[src/rtl/regfile_8x16_pkg.sv]
// regfile_8x16_pkg: shared register-file constants and register-address type
package regfile_8x16_pkg;
    localparam int RF_DATA_W = 16;
    localparam int RF_DEPTH  = 8;
    localparam int RF_ADDR_W = 3;
    typedef logic [RF_ADDR_W-1:0] rf_addr_t;
endpackage

[src/rtl/mux8to1_16.sv]
// mux8to1_16: 16-bit 8:1 mux, select bits s0..s2 LSB first
module mux8to1_16
    import regfile_8x16_pkg::*;
(
    input  logic [RF_DATA_W-1:0] d0,
    input  logic [RF_DATA_W-1:0] d1,
    input  logic [RF_DATA_W-1:0] d2,
    input  logic [RF_DATA_W-1:0] d3,
    input  logic [RF_DATA_W-1:0] d4,
    input  logic [RF_DATA_W-1:0] d5,
    input  logic [RF_DATA_W-1:0] d6,
    input  logic [RF_DATA_W-1:0] d7,
    input  logic                 s0,
    input  logic                 s1,
    input  logic                 s2,
    output logic [RF_DATA_W-1:0] y
);
    assign y = s2 ? (s1 ? (s0 ? d7 : d6) : (s0 ? d5 : d4))
                  : (s1 ? (s0 ? d3 : d2) : (s0 ? d1 : d0));
endmodule

[src/rtl/reg16_en.sv]
// reg16_en: 16-bit register with enable and asynchronous active-high reset
module reg16_en
    import regfile_8x16_pkg::*;
(
    input  logic                 clk,
    input  logic                 rst,
    input  logic                 en,
    input  logic [RF_DATA_W-1:0] d,
    output logic [RF_DATA_W-1:0] q
);
    always_ff @(posedge clk or posedge rst)
        if (rst) q <= '0;
        else if (en) q <= d;
endmodule

[src/rtl/regfile_8x16.sv]
// regfile_8x16: 8x16 register file, one write port, two registered read ports with write-first bypass
module regfile_8x16
    import regfile_8x16_pkg::*;
#(
    parameter int DATA_W  = RF_DATA_W,
    parameter int DEPTH   = RF_DEPTH,
    parameter int R0_ZERO = 0
) (
    input  logic                 clk,
    input  logic                 rst,
    input  logic                 we,
    input  logic [RF_ADDR_W-1:0] waddr,
    input  logic [DATA_W-1:0]    wdata,
    input  logic                 rd_en,
    input  logic [RF_ADDR_W-1:0] ra_addr,
    input  logic [RF_ADDR_W-1:0] rb_addr,
    output logic [DATA_W-1:0]    ra_data,
    output logic [DATA_W-1:0]    rb_data,
    output logic                 rd_valid
);
    logic [DEPTH-1:0]  wsel;
    logic [DATA_W-1:0] rf [DEPTH];
    logic [DATA_W-1:0] ma, mb, a_d, b_d;
    logic              zero_a, zero_b;

    assign wsel = we ? ((DEPTH'(1) << waddr) & {{(DEPTH-1){1'b1}}, R0_ZERO == 0}) : '0;

    genvar i;
    generate
        for (i = 0; i < DEPTH; i++) begin : g_reg
            reg16_en u_reg (.clk(clk), .rst(rst), .en(wsel[i]), .d(wdata), .q(rf[i]));
        end
    endgenerate

    mux8to1_16 u_mux_a (
        .d0(rf[0]), .d1(rf[1]), .d2(rf[2]), .d3(rf[3]),
        .d4(rf[4]), .d5(rf[5]), .d6(rf[6]), .d7(rf[7]),
        .s0(ra_addr[0]), .s1(ra_addr[1]), .s2(ra_addr[2]), .y(ma)
    );
    mux8to1_16 u_mux_b (
        .d0(rf[0]), .d1(rf[1]), .d2(rf[2]), .d3(rf[3]),
        .d4(rf[4]), .d5(rf[5]), .d6(rf[6]), .d7(rf[7]),
        .s0(rb_addr[0]), .s1(rb_addr[1]), .s2(rb_addr[2]), .y(mb)
    );

    // a hardwired R0 wins over the bypass so a dropped write never leaks out
    assign zero_a = (R0_ZERO != 0) && (ra_addr == '0);
    assign zero_b = (R0_ZERO != 0) && (rb_addr == '0);
    assign a_d = zero_a ? '0 : (we && ra_addr == waddr) ? wdata : ma;
    assign b_d = zero_b ? '0 : (we && rb_addr == waddr) ? wdata : mb;

    reg16_en u_out_a (.clk(clk), .rst(rst), .en(rd_en), .d(a_d), .q(ra_data));
    reg16_en u_out_b (.clk(clk), .rst(rst), .en(rd_en), .d(b_d), .q(rb_data));

    always_ff @(posedge clk or posedge rst)
        if (rst) rd_valid <= 1'b0;
        else rd_valid <= rd_en;
endmodule

[config.mk]
export PLATFORM = asap7
export DESIGN_NAME = regfile_8x16
export DESIGN_NICKNAME = d
export VERILOG_FILES = /design/src/rtl/regfile_8x16_pkg.sv /design/src/rtl/mux8to1_16.sv /design/src/rtl/reg16_en.sv /design/src/rtl/regfile_8x16.sv
export SDC_FILE = /design/constraint.sdc
export NUM_CORES = 1
export LEC_CHECK = 0
export BUFFER_PORTS_ARGS = -buffer_cell BUFx2_ASAP7_75t_R
export CORE_MARGIN = 1.2
export CORE_UTILIZATION = 44
export CORNER = TC
export CTS_BUF_LIST = BUFx8_ASAP7_75t_R
export DETAILED_ROUTE_END_ITERATION = 10
export REMOVE_ABC_BUFFERS = 1
export SYNTH_ARGS = -nofsm -noshare
export SYNTH_HDL_FRONTEND = slang
export SYNTH_SLANG_ARGS = --single-unit
[constraint.sdc]
# times in ps, capacitances in fF
create_clock -name clk -period 1430 [get_ports clk]
set_input_delay 286 -clock clk [delete_from_list [all_inputs] [get_ports clk]]
set_output_delay 286 -clock clk [all_outputs]
set_load 10 [all_outputs]
**Word-level counts from Yosys, hierarchy flattened**

Cells that the tools add are included.
Widths: inputs -> output; s select.

- Bits in registers: 161
- Bits of input ports: 29
- Output and inout port bits: 33
- Logic and storage cells: 33

- Equal/unequal tests: 2
- Shift-type cells: 1
- Mux-type cells: 17
- Reduce and logical (&&, ||, !) cells: 2

Operators with widths:

| operator | count |
|---|---|
| $mux 16 | 16 |
| $mux 8 | 1 |
| $shl 1x3->8 const A | 1 |
| $eq 3x3->1 | 2 |
| $logic_and 1x1->1 | 2 |

**Depth between registers and ports, before layout**

Gate-level depths: netlist of run 1.

- Depth in word-level cells: 4
- Gate-level depth with buffers: 7

**By module**

Synthesis of run 1 repeated with hierarchy kept, for this count alone.

- Cells, all modules: 1361
- Area total of the unflattened synthesis: 162.305 µm²

By module, submodules not included:

| module | instances | cells an instance | area each (µm²) |
|---|---|---|---|
| reg16_en | 10 | 85 | 10.964 |
| mux8to1_16 | 2 | 200 | 20.281 |
| regfile_8x16 | 1 | 111 | 12.101 |

**Worst setup path after synthesis of run 1**

Ideal clock, no wire load.

- Path kind: input -> register
- From: input rb_addr[2]
- To: register u_out_b.q[13]
- Setup time: 23.3 ps
- Data arrival time: 452.4 ps
- Slack: 954.3 ps
- Cell stages on the path: 6
- Path through: BUFx2 XOR2x2 OR4x1 BUFx3 OA22x2 OAI21x1

- Word-level cells in the longest chain between the ends: 3
- Elaborated cells on any way between the ends: 4
- Those cells by class: eq/ne (1); mux (2); reduce/logical (1)

Ends and longest elaborated chain:

| element | RTL line | text |
|---|---|---|
| from (decl) | regfile_8x16.sv:16 | `input logic [RF_ADDR_W-1:0] rb_addr,` |
| $eq 3x3->1 | regfile_8x16.sv:50 | `assign b_d = zero_b ? '0 : (we && rb_addr == waddr) ? wdata : mb;` |
| $logic_and 1x1->1 | regfile_8x16.sv:50 |  |
| $mux 16 (*) | regfile_8x16.sv:50 |  |
| to (signal assigned) | reg16_en.sv:12 | `if (rst) q <= '0;` |
| to (signal assigned) | reg16_en.sv:13 | `else if (en) q <= d;` |
| to (decl) | reg16_en.sv:9 | `output logic [RF_DATA_W-1:0] q` |

Every way passes the cells marked *; elsewhere a longest branch is shown, timed or not.
A chain may end at the register's enable or synchronous reset.

**Worst setup path in the final report of run 1**

- From: input rb_addr[1]
- To: register u_out_b.q[10]

- Word-level cells in the longest chain between the ends: 3
- Elaborated cells on any way between the ends: 6
- Those cells by class: eq/ne (1); mux (4); reduce/logical (1)

Ends and longest elaborated chain:

| element | RTL line |
|---|---|
| $eq 3x3->1 (tied with other cells) | regfile_8x16.sv:50 |
| $logic_and 1x1->1 or $mux 16 (tied branches) | regfile_8x16.sv:50, mux8to1_16.sv:18 |
| $mux 16 (*) | regfile_8x16.sv:50 |

Marks and branches as above.

==> flow_summary_export.csv, run 1 <==
group,metric,value,unit
drt,drc_errors,0,
drt,avgViaCountPerCell,7.60,
cts,clock_tree.buffer_depth,2,
critical_path,critPathCaptureType,"flop",
cts,insertion_delay,66,ps
critical_path,worstSetupPathType,"input pin to flop",
power_and_ir_drop,switching_share,34.4,%
power_and_ir_drop,power_density,2680,nW/um^2
timing,worst_slew_pin_slew,233,ps
power_and_ir_drop,clockPowerShare,25.0,%
yosys,synthArstFlopShare,100,%
cts,clk_pin_slew,18,ps
critical_path,worstSetupStartpointType,"input pin",
cts,cts_made_buffers,17,
critical_path,required,1475,ps
grt,grt_usage,9.90,%
power_and_ir_drop,seqPwrFrac,43.2,%
timing,rsz0062_at_grt,"false",
critical_path,r2r_setup_slack,1237,ps
power_and_ir_drop,peakVddDrop,0.813,mV
die,io_pins,62,
timing,fin_crit,628,ps
hold_path,hold_path_depth,2,
die,num_rows,65,
cts,clock_sinks,161,
grt,grt_max_degree,95,
critical_path,rr_endpoint,"u_out_a.q[6]",
power_and_ir_drop,p_comb_share,31.8,%
drt,drtPass1Iterations,4,
hold_path,holdPathEnd,"u_out_a.q[3]",
yosys,yosysUniqueCellTypes,26,
cts,cts-root-buf,"BUFx8",
yosys,ys_seq_area_share,43.3,%
final_layout,antenna_cells,0,
hold_path,hold_path.startpoint,"u_out_a.q[3]",
drt,initialDrtViolationCount,296,
placed_design,dp.cells,1264,
die,die-height,20.3,um
final_layout,layout.cells.non_filler,1296,
critical_path,crit_path_max_fanout,56,
timing,timing.fmax,1.59,GHz
job,cap_violations,0,
drt,wl,3.35,mm
die,chipWidth,20.3,um
timing,slew_violations,0,
cts,cts_tree,"done",
timing,period_share,43.9,%
critical_path,r2r_start,"g_reg[3].u_reg.q[6]",
power_and_ir_drop,p_leak,102,nW
yosys,avgSynthCellArea,0.142,um^2
grt,grt_pass1_vias,8808,
die,dieArea,412,um^2
cts,cts_resized,0,
power_and_ir_drop,intPower,0.000272,W
yosys,yosysWarnings,1,
final_layout,area_growth_syn_to_layout,9.78,%
final_layout,drive_above_1_share,35.0,%
timing,final.setup_skew,4.63,ps
cts,cts_setup_buffers,0,
yosys,synth_cells,994,
placed_design,place_congestion,0.527,
power_and_ir_drop,switchingPower,0.000143,W
timing,slew_headroom,27.3,%
drt,ant_nets,0,
timing,fin_setup_tns,0,ps
timing,layout_setup_ws,802,ps
placed_design,port_buffers,61,
grt,grt_overflow_total,0,
critical_path,worst-r2r-cell-count,4,
critical_path,arrival,672,ps
yosys,syn-cell-area,141,um^2
drt,wl_per_cell,2.58,um
yosys,synth_ff_type,"DFFASRHQNx1",
placed_design,dp_slack,741,ps
drt,via_count,9855,
grt,grt_first_pass_wirelength,5.01,mm
power_and_ir_drop,total_power,0.000415,W
cts,cts_hold_buffers,0,
cts,htreeDepth,4,
timing,setup_viol,0,
outcome,status,"complete, no violations",
placed_design,dp_hpwl,1.88,mm
yosys,ys_ff_latch,161,
final_layout,nets,1182,
hold_path,min_path_type,"flop to flop",
die,core_area,313,um^2
timing,hold_violations,0,
die,initial_core_util,45.0,%
final_layout,final_util,49.4,%
cell usage after synthesis, types with 2 or more instances:
| master | instances | area (um^2) |
|---|---|---|
| AO33x2 | 18 | 2.62 |
| NOR2x1 | 4 | 0.350 |
| OR3x1 | 4 | 0.350 |
| XOR2x2 | 3 | 0.481 |
| XNOR2x2 | 6 | 0.962 |
| OR4x1 | 2 | 0.204 |
| OR4x2 | 3 | 0.350 |
| INVx1 | 63 | 2.76 |
| OA21x2 | 148 | 15.1 |
| BUFx3 | 6 | 0.525 |
| OR2x2 | 3 | 0.262 |
| BUFx2 | 79 | 5.76 |
| BUFx6f | 6 | 0.875 |
| DFFASRHQNx1 | 161 | 61.0 |
| OA22x2 | 32 | 4.67 |
| OA31x2 | 9 | 1.97 |
| XOR2x1 | 3 | 0.525 |
| AO221x1 | 46 | 6.71 |
| NAND2x1 | 219 | 19.2 |
| AND2x2 | 80 | 7.00 |
| OAI21x1 | 19 | 2.22 |
| AO21x1 | 76 | 6.65 |
flip-flops by register name, indices dropped and copies added, names as in the netlist:
register   count
rd_valid       1
u_out_a.q     16
u_out_b.q     16
g.u_reg.q    128
worst max-delay path, cell delays in order:
cell and delay, ps:
BUFx2 72, BUFx3 81, INVx2 108, NAND2x1 35, AO33x2 36, OA31x2 27
worst max path at each step:
stage	slack, ps	start	to	cells past startpoint
after floorplan	706	rst	g_reg[0].u_reg.q[0]	1
after global placement	746	rb_addr[1]	u_out_b.q[15]	6
after detailed placement	741	rb_addr[1]	u_out_b.q[15]	6
after CTS	812	rb_addr[1]	u_out_b.q[10]	6
after global routing	792	rb_addr[1]	u_out_b.q[3]	6
final	802	rb_addr[1]	u_out_b.q[10]	6
metrics by stage:
stage               hold WS, ps  cell area, um^2
floorplan                  67.9              141
detailed placement         69.7              150
finish                     69.2              155
global route               70.7              155
global placement           68.8              150
CTS                        69.3              155
area by class of cell:
class | count | area [um^2]
repair buffers | 71 | 5.38
clock inverters | 12 | 1.21
multi-input cells | 677 | 69.8
clock buffers | 20 | 3.50
inverters | 64 | 2.87
fillers | 1687 | 158
flip-flops and latches | 161 | 61.0
tie cells | 161 | 7.04
well taps | 130 | 3.79
power by group through the flow:
stage / Clock (W) / Sequential [W] / Combinational (W)
floorplan: 0 / 0.000179 / 0.000111
global placement: 0 / 0.000182 / 0.000131
detailed placement: 0 / 0.000182 / 0.000132
CTS: 0.000104 / 0.000179 / 0.000132
global route: 0.000109 / 0.000181 / 0.000138
finish: 0.000104 / 0.000179 / 0.000132
cell families after synthesis:
family | synth area share (%)
other | 0.0311
AO/OA/AOI/OAI | 28.4
flip-flops | 43.3
AND/OR/NAND/NOR | 19.8
buffers and inverters | 7.08
XOR/XNOR | 1.40
layer usage:
metal	up-vias	GRT usage, %	wire (um)
M1	3544	-	-
M2	5769	22.3	1270
M3	482	21.8	1760
M4	60	1.98	251
M5	0	1.72	61
M6	0	0	0
M7	-	0	0
cells in the final DEF (no fill, tap or decap), drive strengths merged:
cell type	n
TIEHI	161
DFFASRHQN	161
OA22	32
XNOR2	6
OR2	3
CKINVDC	1
AO33	18
OR3	4
OAI21	19
OR4	5
NAND2	219
NOR2	4
AO221	46
BUF	91
OA31	9
INV	75
AND4	2
XOR2	6
OA21	148
AO21	76
AND2	80
Note: power is estimated with default switching activity, not from simulation.
==> run 2: changes to the inputs <==
ABC_AREA = 1   (was not set)
clock period = 650 ps   (was 1430 ps; I/O delays follow)
==> flow_summary_export.csv, run 2 <==
group,metric,value,unit
outcome,status,"complete, no violations",
die,initial_core_util,44.8,%
final_layout,final_cell_mix,"264 x NOR2x1, 180 x OAI21x1, 161 x DFFASRHQNx1, 161 x TIEHIx1, 120 x NAND2x1",
hold_path,hold_path_depth,3,
timing,slew_violations,0,
yosys,synth.most_common_cell,"NOR2x1",
grt,grt_max_degree,95,
cts,cts-root-buf,"BUFx8",
drt,drtPass1Iterations,4,
cts,cts_setup_buffers,0,
power_and_ir_drop,peakVddDrop,1.77,mV
yosys,yosysTopAreaCellShare,38.8,%
placed_design,place_congestion,0.547,
power_and_ir_drop,power_density,5470,nW/um^2
drt,initialDrtViolationCount,209,
placed_design,port_buffers,61,
timing,slew_headroom,25.8,%
timing,rsz0062_at_grt,"false",
critical_path,arrival,444,ps
cts,clock_tree.buffer_depth,2,
cts,cts_tree,"done",
timing,worst_slew_pin_slew,237,ps
placed_design,dp.cells,1439,
cts,cts_resized,0,
timing,layout_setup_ws,249,ps
final_layout,drive_above_1_share,14.2,%
timing,fin_setup_tns,0,ps
drt,via_count,11100,
yosys,syn-cell-area,157,um^2
yosys,synthArstFlopShare,100,%
final_layout,final_common_cell,"NOR2x1",
timing,timing.fmax,2.50,GHz
critical_path,critPathCaptureType,"flop",
yosys,synth_cells,1158,
power_and_ir_drop,p_leak,101,nW
yosys,synth_area_leaders,"DFFASRHQNx1 39%, NOR2x1 15%, OAI21x1 13%",
timing,fin_crit,401,ps
drt,avgViaCountPerCell,7.52,
critical_path,required,694,ps
final_layout,antenna_cells,0,
drt,ant_nets,0,
drt,wl_per_cell,2.61,um
grt,grt_pass1_vias,9735,
hold_path,min_path_type,"flop to flop",
cts,clock_sinks,161,
placed_design,dp_slack,180,ps
cts,clk_pin_slew,19,ps
drt,drc_errors,0,
cts,cts_made_buffers,17,
yosys,ys_top_cells_by_count,"264 x NOR2x1, 180 x OAI21x1, 161 x DFFASRHQNx1",
critical_path,r2r_start,"g_reg[4].u_reg.q[7]",
cts,insertion_delay,69,ps
final_layout,largest_reg_flops,128,
yosys,yosysUniqueCellTypes,26,
die,core_area,351,um^2
timing,period_share,61.7,%
die,die-height,21.3,um
yosys,synth_top_area_cell,"DFFASRHQNx1",
yosys,ys_seq_area_share,38.8,%
critical_path,worstSetupStartpointType,"input pin",
cts,cts_hold_buffers,0,
drt,wl,3.83,mm
timing,hold_violations,0,
final_layout,nets,1349,
critical_path,r2r_setup_slack,459,ps
placed_design,dp_hpwl,2.29,mm
yosys,avgSynthCellArea,0.136,um^2
timing,final.setup_skew,6.58,ps
die,dieArea,454,um^2
critical_path,crit_path_max_fanout,19,
hold_path,holdPathEnd,"u_out_b.q[4]",
yosys,synth_ff_type,"DFFASRHQNx1",
yosys,ys_ff_latch,161,
hold_path,hold_path.startpoint,"u_out_b.q[4]",
job,cap_violations,0,
die,chipWidth,21.3,um
grt,grt_usage,10.4,%
final_layout,regMostFlops,"g.u_reg.q",
critical_path,rr_endpoint,"u_out_a.q[7]",
final_layout,area_growth_syn_to_layout,8.38,%
die,io_pins,62,
grt,grt_first_pass_wirelength,5.79,mm
timing,setup_viol,0,
yosys,yosysWarnings,1,
critical_path,worstSetupPathType,"input pin to flop",
final_layout,layout.cells.non_filler,1471,
final_layout,nFillCells,1922,
critical_path,worst-r2r-cell-count,5,
grt,grt_overflow_total,0,
final_layout,reg_top3,"g.u_reg.q: 128 flops, u_out_a.q: 16 flops, u_out_b.q: 16 flops",
cts,htreeDepth,4,
die,num_rows,69,
==> run 2: power by group <==
group / total, W / internal [W] / switching [W]
clock network: 0.000222 / 0.000103 / 0.000119
logic: 0.000312 / 0.000124 / 0.000188
registers: 0.000397 / 0.000332 / 0.0000657
==> run 2: logic make-up (layout without fill, tap and decap cells) <==
logic type | Yosys count | in the layout | share of synthesized area [%]
flip-flops | 161 | 161 | 38.8
AND/OR/NAND/NOR | 409 | 409 | 23.5
buffers and inverters | 159 | 174 | 7.50
XOR/XNOR | 4 | 4 | 0.445
AO/OA/AOI/OAI | 424 | 424 | 29.7
other | 1 | 161 | 0.0278
==> run 2: how the worst max path moves through the flow <==
stage | startpoint | endpoint | slack (ps)
5_1_grt | ra_addr[0] | u_out_a.q[8] | 240
6_report | ra_addr[0] | u_out_a.q[14] | 249
3_3_place_gp | ra_addr[0] | u_out_a.q[7] | 180
4_1_cts | ra_addr[0] | u_out_a.q[14] | 255
2_1_floorplan | rst | g_reg[0].u_reg.q[0] | 82
3_5_place_dp | ra_addr[0] | u_out_a.q[14] | 180
==> run 2: metal layers <==
metal,share of wire [%],wire length [um],up-vias,track usage (%)
M2,40,1530,6486,25.1
M6,0,0,0,0
M3,50,1920,582,21.4
M4,7.7,296,67,1.67
M7,0,0,-,0
M1,-,-,3928,-
M5,2.1,82,0,2.20
==> run 2: layout make-up <==
cell class	count	area [um^2]	share of cell area, %
tie cells	161	7.04	4.13
multi-input cells	837	84.3	49.5
well taps	138	4.02	2.36
repair buffers	82	6.56	3.85
clock inverters	14	1.14	0.668
clock buffers	18	3.15	1.85
flip-flops and latches	161	61.0	35.8
inverters	60	3.09	1.81
==> run 2: worst max-delay path, cell delays in order <==
cell and delay [ps]:
BUFx2 49, INVx8 47, NAND2x1 17, NAND2x1 21, NOR2x2 61, INVx6 55
OAI21x1 20, OAI21x1 19
==> run 2: stage by stage <==
stage	hold slack, ps	power (W)	cell area, um^2	util, %
after floorplan	69.0	0.000651	155	-
after CTS	67.5	0.000934	170	48.5
after global routing	69.6	0.000962	170	48.5
after detailed placement	67.7	0.000715	166	47.3
final	67.4	0.000931	170	48.5
after global placement	67.9	0.000713	166	47.3
==> run 3: changes to the inputs <==
clock period = 400 ps   (was 650 ps; I/O delays follow)
==> flow_summary_export.csv, run 3 (same netlist as run 2, synthesis figures left out) <==
group,metric,value,unit
cts,cts_resized,0,
drt,initialDrtViolationCount,181,
die,core_area,351,um^2
drt,wl_m3,1.94,mm
final_layout,drive_above_1_share,15.5,%
critical_path,critPathCaptureType,"output pin",
power_and_ir_drop,total_power,0.00150,W
grt,grt_pass1_vias,9820,
final_layout,area_growth_syn_to_layout,9.59,%
critical_path,required,320,ps
final_layout,reg_top3,"g.u_reg.q: 128 flops, u_out_a.q: 16 flops, u_out_b.q: 16 flops",
cts,cts_tree,"done",
drt,drtPass1Iterations,4,
grt,grt_max_degree,61,
cts,cts-root-buf,"BUFx8",
job,cap_violations,0,
critical_path,slowest_delay,56,ps
cts,insertion_delay,67,ps
power_and_ir_drop,power_density,8700,nW/um^2
die,num_rows,69,
drt,ant_nets,0,
grt,grt_first_pass_wirelength,5.76,mm
timing,slew_violations,0,
final_layout,final_util,49.1,%
hold_path,min_path_type,"input pin to async pin",
die,dieArea,454,um^2
outcome,status,"complete, no violations",
cts,cts_made_buffers,17,
die,die-height,21.3,um
final_layout,regMostFlops,"g.u_reg.q",
final_layout,nets,1370,
drt,wl,3.80,mm
drt,avgViaCountPerCell,7.38,
timing,hold_slack,32.0,ps
critical_path,worstSetupPathType,"flop to output pin",
cts,cts_setup_buffers,0,
power_and_ir_drop,p_leak,104,nW
placed_design,dp_hpwl,2.42,mm
final_layout,largest_reg_flops,128,
critical_path,crit_path_top_delay_cell,"DFFASRHQNx1",
critical_path,crit_path_max_fanout,2,
grt,grt_usage,10.3,%
cts,cts_hold_buffers,0,
drt,drt-m2-wl,1.49,mm
placed_design,place_congestion,0.551,
drt,drc_errors,0,
timing,period_share,66.6,%
timing,worst_slew_pin_slew,208,ps
drt,highest_layer,"M5",
critical_path,arrival,186,ps
drt,m4_wirelength,311,um
timing,setup_viol,0,
timing,final.setup_skew,4.74,ps
drt,wl_per_cell,2.55,um
cts,clock_tree.buffer_depth,2,
die,initial_core_util,44.8,%
cts,clk_pin_slew,18,ps
timing,rsz0062_at_grt,"false",
final_layout,regArea,61.0,um^2
final_layout,nFillCells,1943,
timing,hold_violations,0,
critical_path,worstSetupStartpointType,"flop",
grt,grt_overflow_total,0,
placed_design,port_buffers,61,
timing,fin_crit,266,ps
critical_path,worstPathCellList,"INVx1 > BUFx2",
final_layout,final_common_cell,"NOR2x1",
power_and_ir_drop,peakVddDrop,2.72,mV
final_layout,multi_input_area,84.3,um^2
timing,slew_headroom,34.9,%
final_layout,final_cell_mix,"264 x NOR2x1, 180 x OAI21x1, 161 x DFFASRHQNx1, 161 x TIEHIx1, 120 x NAND2x1",
final_layout,antenna_cells,0,
cts,clock_sinks,161,
cts,htreeDepth,4,
timing,timing.fmax,3.75,GHz
die,chipWidth,21.3,um
die,io_pins,62,
drt,via_count,11000,
## run 3: where the power goes
part / switching, W / leakage, nW / internal [W] / total (W)
logic: 0.000307 / 69.3 / 0.000203 / 0.000509
registers: 0.000107 / 29.3 / 0.000539 / 0.000646
clock network: 0.000180 / 5.19 / 0.000163 / 0.000343
total: 0.000593 / 104 / 0.000905 / 0.00150
## run 3: final timing paths
path / to / from / cells after the start / slack (ps)
worst max register to register: u_out_a.q[6] / g_reg[5].u_reg.q[6] / 5 / 215
max in group asynchronous: g_reg[6].u_reg.q[1] / rst / 3 / 228
min in group clk: g_reg[3].u_reg.q[11] / wdata[11] / 2 / 51
worst min register to register: u_out_b.q[14] / u_out_b.q[14] / 3 / 67
worst min-delay path: u_out_b.q[7] / rst / 2 / 32
worst max-delay path: ra_data[2] / u_out_a.q[2] / 2 / 134
## run 3: routing by layer
layer,vias up,GRT usage [%]
M7,-,0
M6,0,0
M5,0,1.76
M4,57,1.74
M3,567,21.4
M2,6400,25.0
M1,3968,-
## run 3: layout make-up
type	instances	area share (%)
repair buffers	103	5.08
clock buffers	18	1.83
multi-input cells	837	48.9
clock inverters	12	0.499
inverters	60	1.79
flip-flops and latches	161	35.4
well taps	138	2.34
tie cells	161	4.09
## run 3: stage by stage
| step | setup TNS [ps] | area [um^2] | setup WS, ps | instances |
|---|---|---|---|---|
| after floorplan | -18968 | 155 | -118 | 1219 |
| final | 0 | 172 | 134 | 1490 |
| after global placement | 0 | 168 | 78.2 | 1460 |
| after detailed placement | 0 | 168 | 76.3 | 1460 |
| after global routing | 0 | 172 | 124 | 1490 |
| after CTS | 0 | 172 | 130 | 1490 |
## run 3: worst max-delay path, delay by kind of cell, from the launching register on
| kind | cells | cell delay, ps |
|---|---|---|
| DFF | 1 | 56 |
| buffers and inverters | 2 | 63 |
